<file path="src/rtl/uart_pkg.sv">
// Shared UART definitions: transmit FSM states and framing constants.
// Also used by the matching receiver.
package uart_pkg;
   localparam int DEFAULT_CLKS_PER_BIT = 434;
   localparam int UART_DATA_BITS       = 8;

   typedef enum logic [2:0] {
      IDLE,
      START,
      DATA,
      PARITY,
      STOP
   } tx_state_t;
endpackage

</file>
<file path="src/rtl/uart_baud_gen.sv">
// Bit-period timer: counts 0..CLKS_PER_BIT-1 and flags the last cycle of each bit.
// Held at zero while clear is high so every bit starts with a full period.
module uart_baud_gen
   import uart_pkg::*;
#(
   parameter int CLKS_PER_BIT = DEFAULT_CLKS_PER_BIT
) (
   input  logic clk,
   input  logic rst,
   input  logic clear,
   output logic bit_end
);

   localparam int W = (CLKS_PER_BIT > 1) ? $clog2(CLKS_PER_BIT) : 1;
   localparam logic [W-1:0] LAST = W'(CLKS_PER_BIT - 1);

   logic [W-1:0] r_count;

   always_ff @(posedge clk or posedge rst) begin
      if (rst) begin
         r_count <= '0;
      end else if (clear || (r_count == LAST)) begin
         r_count <= '0;
      end else begin
         r_count <= r_count + 1'b1;
      end
   end

   assign bit_end = (r_count == LAST) && !clear;

endmodule

</file>
<file path="src/rtl/uart_tx_byte.sv">
// UART byte transmitter: start, 8 data bits LSB first, optional parity, one stop bit.
// One byte per valid/ready handshake; in_ready is high only in IDLE.
module uart_tx_byte
   import uart_pkg::*;
#(
   parameter int CLKS_PER_BIT = DEFAULT_CLKS_PER_BIT,
   parameter int PARITY_EN    = 0,
   parameter int PARITY_ODD   = 0
) (
   input  logic       clk,
   input  logic       rst,
   input  logic [7:0] in_data,
   input  logic       in_valid,
   output logic       in_ready,
   output logic       tx,
   output logic       busy
);

   localparam logic [2:0] LAST_BIT = 3'(UART_DATA_BITS - 1);

   tx_state_t  r_state;
   logic [7:0] r_shreg;
   logic [2:0] r_bit_idx;
   logic       r_parity;
   logic       r_tx;
   logic       r_busy;
   logic       w_bit_end;
   logic       w_clear;

   // The counter idles at zero so the start bit gets a full period after transfer.
   assign w_clear  = (r_state == IDLE);
   assign in_ready = (r_state == IDLE) && !rst;
   assign tx       = r_tx;
   assign busy     = r_busy;

   uart_baud_gen #(
      .CLKS_PER_BIT(CLKS_PER_BIT)
   ) u_baud (
      .clk    (clk),
      .rst    (rst),
      .clear  (w_clear),
      .bit_end(w_bit_end)
   );

   always_ff @(posedge clk or posedge rst) begin
      if (rst) begin
         r_state   <= IDLE;
         r_shreg   <= '0;
         r_bit_idx <= '0;
         r_parity  <= 1'b0;
         r_tx      <= 1'b1;
         r_busy    <= 1'b0;
      end else begin
         case (r_state)
            IDLE: begin
               r_tx <= 1'b1;
               if (in_valid) begin
                  r_shreg   <= in_data;
                  r_parity  <= (PARITY_ODD != 0) ? ~^in_data : ^in_data;
                  r_bit_idx <= '0;
                  r_tx      <= 1'b0;
                  r_busy    <= 1'b1;
                  r_state   <= START;
               end
            end
            START: begin
               if (w_bit_end) begin
                  r_tx    <= r_shreg[0];
                  r_state <= DATA;
               end
            end
            DATA: begin
               if (w_bit_end) begin
                  r_shreg <= {1'b0, r_shreg[7:1]};
                  if (r_bit_idx == LAST_BIT) begin
                     if (PARITY_EN != 0) begin
                        r_tx    <= r_parity;
                        r_state <= PARITY;
                     end else begin
                        r_tx    <= 1'b1;
                        r_state <= STOP;
                     end
                  end else begin
                     r_tx      <= r_shreg[1];
                     r_bit_idx <= r_bit_idx + 3'd1;
                  end
               end
            end
            PARITY: begin
               if (w_bit_end) begin
                  r_tx    <= 1'b1;
                  r_state <= STOP;
               end
            end
            STOP: begin
               if (w_bit_end) begin
                  r_tx    <= 1'b1;
                  r_busy  <= 1'b0;
                  r_state <= IDLE;
               end
            end
            default: begin
               r_tx    <= 1'b1;
               r_busy  <= 1'b0;
               r_state <= IDLE;
            end
         endcase
      end
   end

endmodule
</file>
<file path="config.mk">
export PLATFORM = ihp-sg13g2
export DESIGN_NAME = uart_tx_byte
export DESIGN_NICKNAME = d
export VERILOG_FILES = /design/src/rtl/uart_pkg.sv /design/src/rtl/uart_baud_gen.sv /design/src/rtl/uart_tx_byte.sv
export SDC_FILE = /design/constraint.sdc
export NUM_CORES = 1
export LEC_CHECK = 0
export BUFFER_PORTS_ARGS = -buffer_cell sg13g2_buf_2
export CORE_ASPECT_RATIO = 0.8
export CORE_MARGIN = 20
export CORE_UTILIZATION = 45
export CTS_BUF_LIST = sg13g2_buf_8 sg13g2_buf_16
export CTS_CLUSTER_SIZE = 7
export DETAILED_ROUTE_END_ITERATION = 12
export PLACE_DENSITY = 0.65
export SLEW_MARGIN = 20
export SYNTH_ARGS = -nofsm -noshare
export SYNTH_HDL_FRONTEND = slang
export SYNTH_HIERARCHICAL = 1
export SYNTH_SLANG_ARGS = --single-unit
</file>
<file path="constraint.sdc">
create_clock -name clk -period 3.2 [get_ports clk]
set_clock_uncertainty 0.15 [all_clocks]
set_input_delay 0.48 -clock clk [delete_from_list [all_inputs] [get_ports clk]]
set_output_delay 0.48 -clock clk [all_outputs]
set_load 0.02 [all_outputs]
</file>
== After elaboration in Yosys (flattened, before gate mapping) ==
Cells that the tools add are included.

* Flip-flop bits (word level): 25
* Word-level logic and storage cells: 61
* Output and inout port bits: 3

* Reductions and logical operators: 14
* Mux-type cells: 24
* Bitwise gates (word level): 1
* Add/sub/neg operators: 2
* Equality and inequality tests: 14

{| class="wikitable"
|+ Operator list
! cell !! count
|-
| 3-bit 2-to-1 mux || 9
|-
| 8-bit 2-to-1 mux || 2
|-
| 8-bit case mux with 2 select lines || 1
|-
| 3-bit case mux with 5 select lines || 1
|-
| 2-bit by 1-bit != test with 1-bit output (second input constant) || 5
|-
| 9-bit by 1-bit adder with 9-bit output (second input constant) || 1
|-
| 9-bit equality test (second input constant) || 1
|-
| 9-bit 2-to-1 mux || 1
|-
| 3-bit AND reduction || 3
|-
| 1-bit 2-to-1 mux || 7
|-
| 3-bit by 2-bit equality test with 1-bit output (second input constant) || 2
|-
| 3-bit equality test (second input constant) || 2
|-
| 2-bit != test (second input constant) || 3
|-
| 3-bit case mux with 2 select lines || 1
|-
| 6-bit AND reduction || 1
|-
| 1-bit case mux with 4 select lines || 1
|-
| 4-bit AND reduction || 1
|-
| 3-bit by 1-bit adder with 3-bit output (second input constant) || 1
|-
| 3-bit by 1-bit equality test with 1-bit output (second input constant) || 1
|-
| 3-bit logical NOT || 1
|-
| 1-bit case mux with 3 select lines || 1
|-
| 3-bit OR reduction || 1
|-
| 1-bit logical AND || 2
|-
| 1-bit logical NOT || 2
|-
| 4 further kinds || 4
|}

== Logic depth before layout (Yosys ltp) ==
* Depth in word-level cells: 5
* Depth in mapped cells: 8

== By module ==
Netlist, hierarchy kept.

{| class="wikitable"
|+ Modules (own cells, without submodules)
! module !! cells an instance !! times used !! area an instance (µm²)
|-
| uart_tx_byte || 89 || 1 || 1529.2
|-
| uart_baud_gen || 46 || 1 || 809.2
|}

== Least setup slack after synthesis ==
OpenSTA, ideal clock, no wires.

* Path kind: flip-flop to flip-flop
* From: reg u_baud.r_count[0]
* To: reg r_bit_idx[1]
* Arrival: 1329 ps
* Path buffers: 1
* Setup time: 120 ps
* Stages on the path, launching flop included: 9
* Setup slack: 1601 ps
* Data required time: 2930 ps
* Cells stage by stage: dfrbpq_1 -> nand3b_1 -> or4_1 -> nor3_1 -> mux2_2 -> and2_2 -> buf_8 -> and4_1 -> nor3_2

* Word-level cells in the longest chain between the ends: 4

{| class="wikitable"
|+ Ends and longest elaborated chain
! what !! line !! RTL
|-
| from (decl) || uart_baud_gen.sv:17 || <nowiki>logic [W-1:0] r_count;</nowiki>
|-
| from (signal assigned) || uart_baud_gen.sv:25 || <nowiki>r_count <= r_count + 1'b1;</nowiki>
|-
| 9-bit equality test || uart_baud_gen.sv:29 || <nowiki>assign bit_end = (r_count == LAST) && !clear;</nowiki>
|-
| 1-bit logical AND || uart_baud_gen.sv:29 ||
|-
| named net w_bit_end || uart_tx_byte.sv:27 || <nowiki>logic w_bit_end;</nowiki>
|-
| 2-bit by 1-bit != test with 1-bit output (no line) || - ||
|-
| 4-bit AND reduction (no line) || - ||
|-
| to (signal assigned) || uart_tx_byte.sv:85 || <nowiki>r_bit_idx <= r_bit_idx + 3'd1;</nowiki>
|-
| to (decl) || uart_tx_byte.sv:23 || <nowiki>logic [2:0] r_bit_idx;</nowiki>
|}

The timed path passes the listed nets, and every way through them passes these cells.
A chain may end at the register's enable or synchronous reset.

== Worst setup path in the final report ==
* From: reg u_baud.r_count[0]
* To: reg r_shreg[3]

* Word-level cells in the longest chain between the ends: 4

{| class="wikitable"
|+ Ends and longest elaborated chain
! what !! line !! RTL
|-
| 9-bit equality test || uart_baud_gen.sv:29 ||
|-
| 1-bit logical AND || uart_baud_gen.sv:29 ||
|-
| named net w_bit_end || uart_tx_byte.sv:27 ||
|-
| 2-bit by 1-bit != test with 1-bit output (no line) || - ||
|-
| 3-bit AND reduction (no line) || - ||
|-
| to (signal assigned) || uart_tx_byte.sv:58 || <nowiki>r_shreg <= in_data;</nowiki>
|-
| to (signal assigned) || uart_tx_byte.sv:74 || <nowiki>r_shreg <= {1'b0, r_shreg[7:1]};</nowiki>
|-
| to (decl) || uart_tx_byte.sv:22 || <nowiki>logic [7:0] r_shreg;</nowiki>
|}

The timed path passes the listed nets, and every way through them passes these cells.

==> flow_summary_export.csv <==
group,metric,value,unit
run_status,outcome,"completed",
timing,fin_crit,1.79,ns
setup_path,cp-start-kind,"register",
timing,finalHoldViolations,0,
setup_path,r2r_setup_slack,1.41,ns
detailed_routing,wl_per_cell,22.0,µm
detailed_routing,vias,966,
job,drv_cap,0,
yosys,yosys.area.top_type_share,52.4,%
yosys,yosysUniqueCellTypes,30,
setup_path,reg2reg_from,"u_baud/r_count[0]",
detailed_routing,postRouteAntennaNets,0,
clocking,cts_buffers,5,
detailed_routing,drcViolationCount,0,
grt,grt_pass1_vias,1025,
clocking,clock_latency,0.15,ns
floorplanning,rows,16,
setup_path,critPathArrivalTime,1.65,ns
final_layout,nets,169,
yosys,synthesis.area,0.00234,mm²
yosys,synthCells,135,
setup_path,endpoint_kind,"register",
yosys,synth_area_leader_cell,"dfrbpq_1",
timing,report.final.setup_viol,0,
timing,rsz0062_at_grt,"no",
setup_path,crit_required,3.07,ns
grt,antenna_found_initial,0,
yosys,synth-seq-cells,25,
clocking,clk_pin_slew_worst_paths,0.03,ns
floorplanning,io_pins,14,
yosys,synthFlopType,"dfrbpq_1",
setup_path,crit_type,"register to register",
yosys,ys_top_cells_by_area,"dfrbpq_1, o21ai_1, a22oi_1",
grt,gr-usage-all-layers,4.35,%
clocking,postCtsSetupRepairBufs,0,
timing,slew_headroom,82.8,%
yosys,ys_warn_count,4,
timing,max_freq,560,MHz
grt,grt_pass1_wl,5.86,mm
timing,drv_fanout,0,
grt,grt_max_degree,9,
yosys,syn_area_per_cell,17.3,µm²
place,portBuffers,13,
clocking,root_buffer,"buf_8",
setup_path,worstPathMaxFanout,8,
power_and_ir_drop,power_density,326,mW/mm²
place,dp_cells,151,
yosys,synth_fp_nets,146,
floorplanning,die_area,0.0126,mm²
final_layout,drive_gt1_share,16.4,%
detailed_routing,post_drt_via_cell_ratio,6.08,
clocking,htreeDepth,2,
floorplanning,start_util,48.2,%
setup_path,r2r_cells,7,
setup_path,r2r-end,"r_shreg[3]",
final_layout,area_growth,9.00,%
setup_path,cp-endpoint,"r_shreg[3]",
place,gp_congestion,0.508,
power_and_ir_drop,vdd_ir_drop_max,2.01,mV
clocking,cts_tree,"built",
timing,worstMarginPinSlew,0.431,ns
grt,grt-ovfl-total,0,
floorplanning,fp.coreArea,0.00485,mm²
clocking,clock_sinks,25,
final_layout,diodes,0,
clocking,cts_buffer_depth,2,
detailed_routing,wl,3.50,mm
clocking,postCtsHoldBufs,0,
power_and_ir_drop,p_leak,153,nW
detailed_routing,firstDrtPassIters,4,
timing,finalMaxSlewViolations,0,
place,dpl.hpwl,2.74,mm
clocking,post_cts_resize_count,0,
final_layout,nFillCells,285,
final_layout,final_util,52.6,%
final_layout,fin_cells,159,
yosys,synth-seq-area-share,52.4,%
floorplanning,die_w,121,µm
floorplanning,die_h,104,µm
timing,min_period_over_period,55.8,%
floorplanning,taps,0,
detailed_routing,drt_iter0_drc,50,
setup_path,critPathLaunch,"u_baud/r_count[0]",
timing,fin_tns_setup,0,ns
hold_path,hold_path.class,"register to register",
==> cell families after synthesis <==
kind of cell              count (synthesis)  share of synthesized area [%]
AOI/OAI and AO/OA                        29                           12.1
xor gates and xnor gates                  8                           4.97
DFF                                      25                           52.4
and+or+nand+nor                          48                           19.9
buffers and inverters                    22                           8.22
muxes                                     3                           2.41
==> cell usage after synthesis, types with 2 or more instances <==
master / n
a21oi_1: 7
a22oi_1: 9
and2_1: 4
buf_4: 2
buf_8: 3
dfrbpq_1: 25
inv_1: 17
mux2_1: 2
nand2_1: 5
nand2b_1: 2
nand3_1: 5
nand3b_1: 3
nand4_1: 2
nor2_1: 12
nor3_1: 3
nor3_2: 3
o21ai_1: 12
xnor2_1: 4
xor2_1: 4
==> area by class of cell <==
type / instances / area, µm² / area share [%]
clock buffer: 5 / 118 / 4.63
clock inverter: 3 / 16.3 / 0.641
inverter: 17 / 92.5 / 3.63
multi-input combinational: 88 / 922 / 36.2
sequential: 25 / 1220 / 48.0
timing repair buffer: 21 / 176 / 6.90
==> metal layers <==
| metal | GRT usage [%] | vias to the layer above | share of wire, % | wire length [µm] |
|---|---|---|---|---|
| Metal3 | 8.05 | 17 | 50 | 1760 |
| Metal2 | 9.47 | 423 | 47 | 1660 |
| Metal1 | - | 524 | - | - |
| Metal4 | 0 | 2 | 1.9 | 65 |
| Metal5 | 0 | - | 0.40 | 14 |
==> stage by stage <==
stage | hold WS, ns | cell area [µm²] | total power [mW] | setup WS (ns)
final | 0.138 | 2550 | 0.832 | 1.41
after global routing | 0.157 | 2550 | 0.866 | 1.21
after CTS | 0.147 | 2550 | 0.839 | 1.42
after detailed placement | 0.135 | 2410 | 0.642 | 1.42
after global placement | 0.131 | 2410 | 0.637 | 1.55
after floorplan | 0.117 | 2340 | 0.614 | 1.60
==> power by group <==
| part | total [mW] | internal [mW] | switching [mW] |
|---|---|---|---|
| clock network | 0.195 | 0.118 | 0.0770 |
| registers | 0.548 | 0.513 | 0.0354 |
| logic | 0.0887 | 0.0442 | 0.0444 |
| total | 0.832 | 0.675 | 0.157 |
==> critical path, cell delays in order, from the launching register on <==
cell,delay [ns]
dfrbpq_1,0.25
nand3b_1,0.10
or4_1,0.19
nor3_1,0.37
nand2_1,0.18
nor3_2,0.24
a22oi_1,0.12
o21ai_1,0.06
==> sequential cells by signal (all words and copies together), names as in the netlist <==
name and count:
u_baud/r_count 9, r_shreg 8, r_bit_idx 3, r_state 3, busy 1, tx 1
==> cells in the final DEF, fill, tap and decap left out, types with 4 or more instances in the layout <==
master,n
xor2_1,4
and2_1,4
buf_1,8
nand3_1,5
nand2_1,5
o21ai_1,12
nor2_1,12
a22oi_1,9
dfrbpq_1,25
inv_1,20
xnor2_1,4
buf_2,13
buf_8,5
a21oi_1,7
==> worst min-delay path by stage <==
stage	from	to	slack [ns]	cells past startpoint
finish	tx	tx	0.14	2
global placement	tx	tx	0.13	2
floorplan	tx	tx	0.12	2
detailed placement	tx	tx	0.14	2
CTS	tx	tx	0.15	2
global route	tx	tx	0.16	2
(Power assumes the default switching activity.)
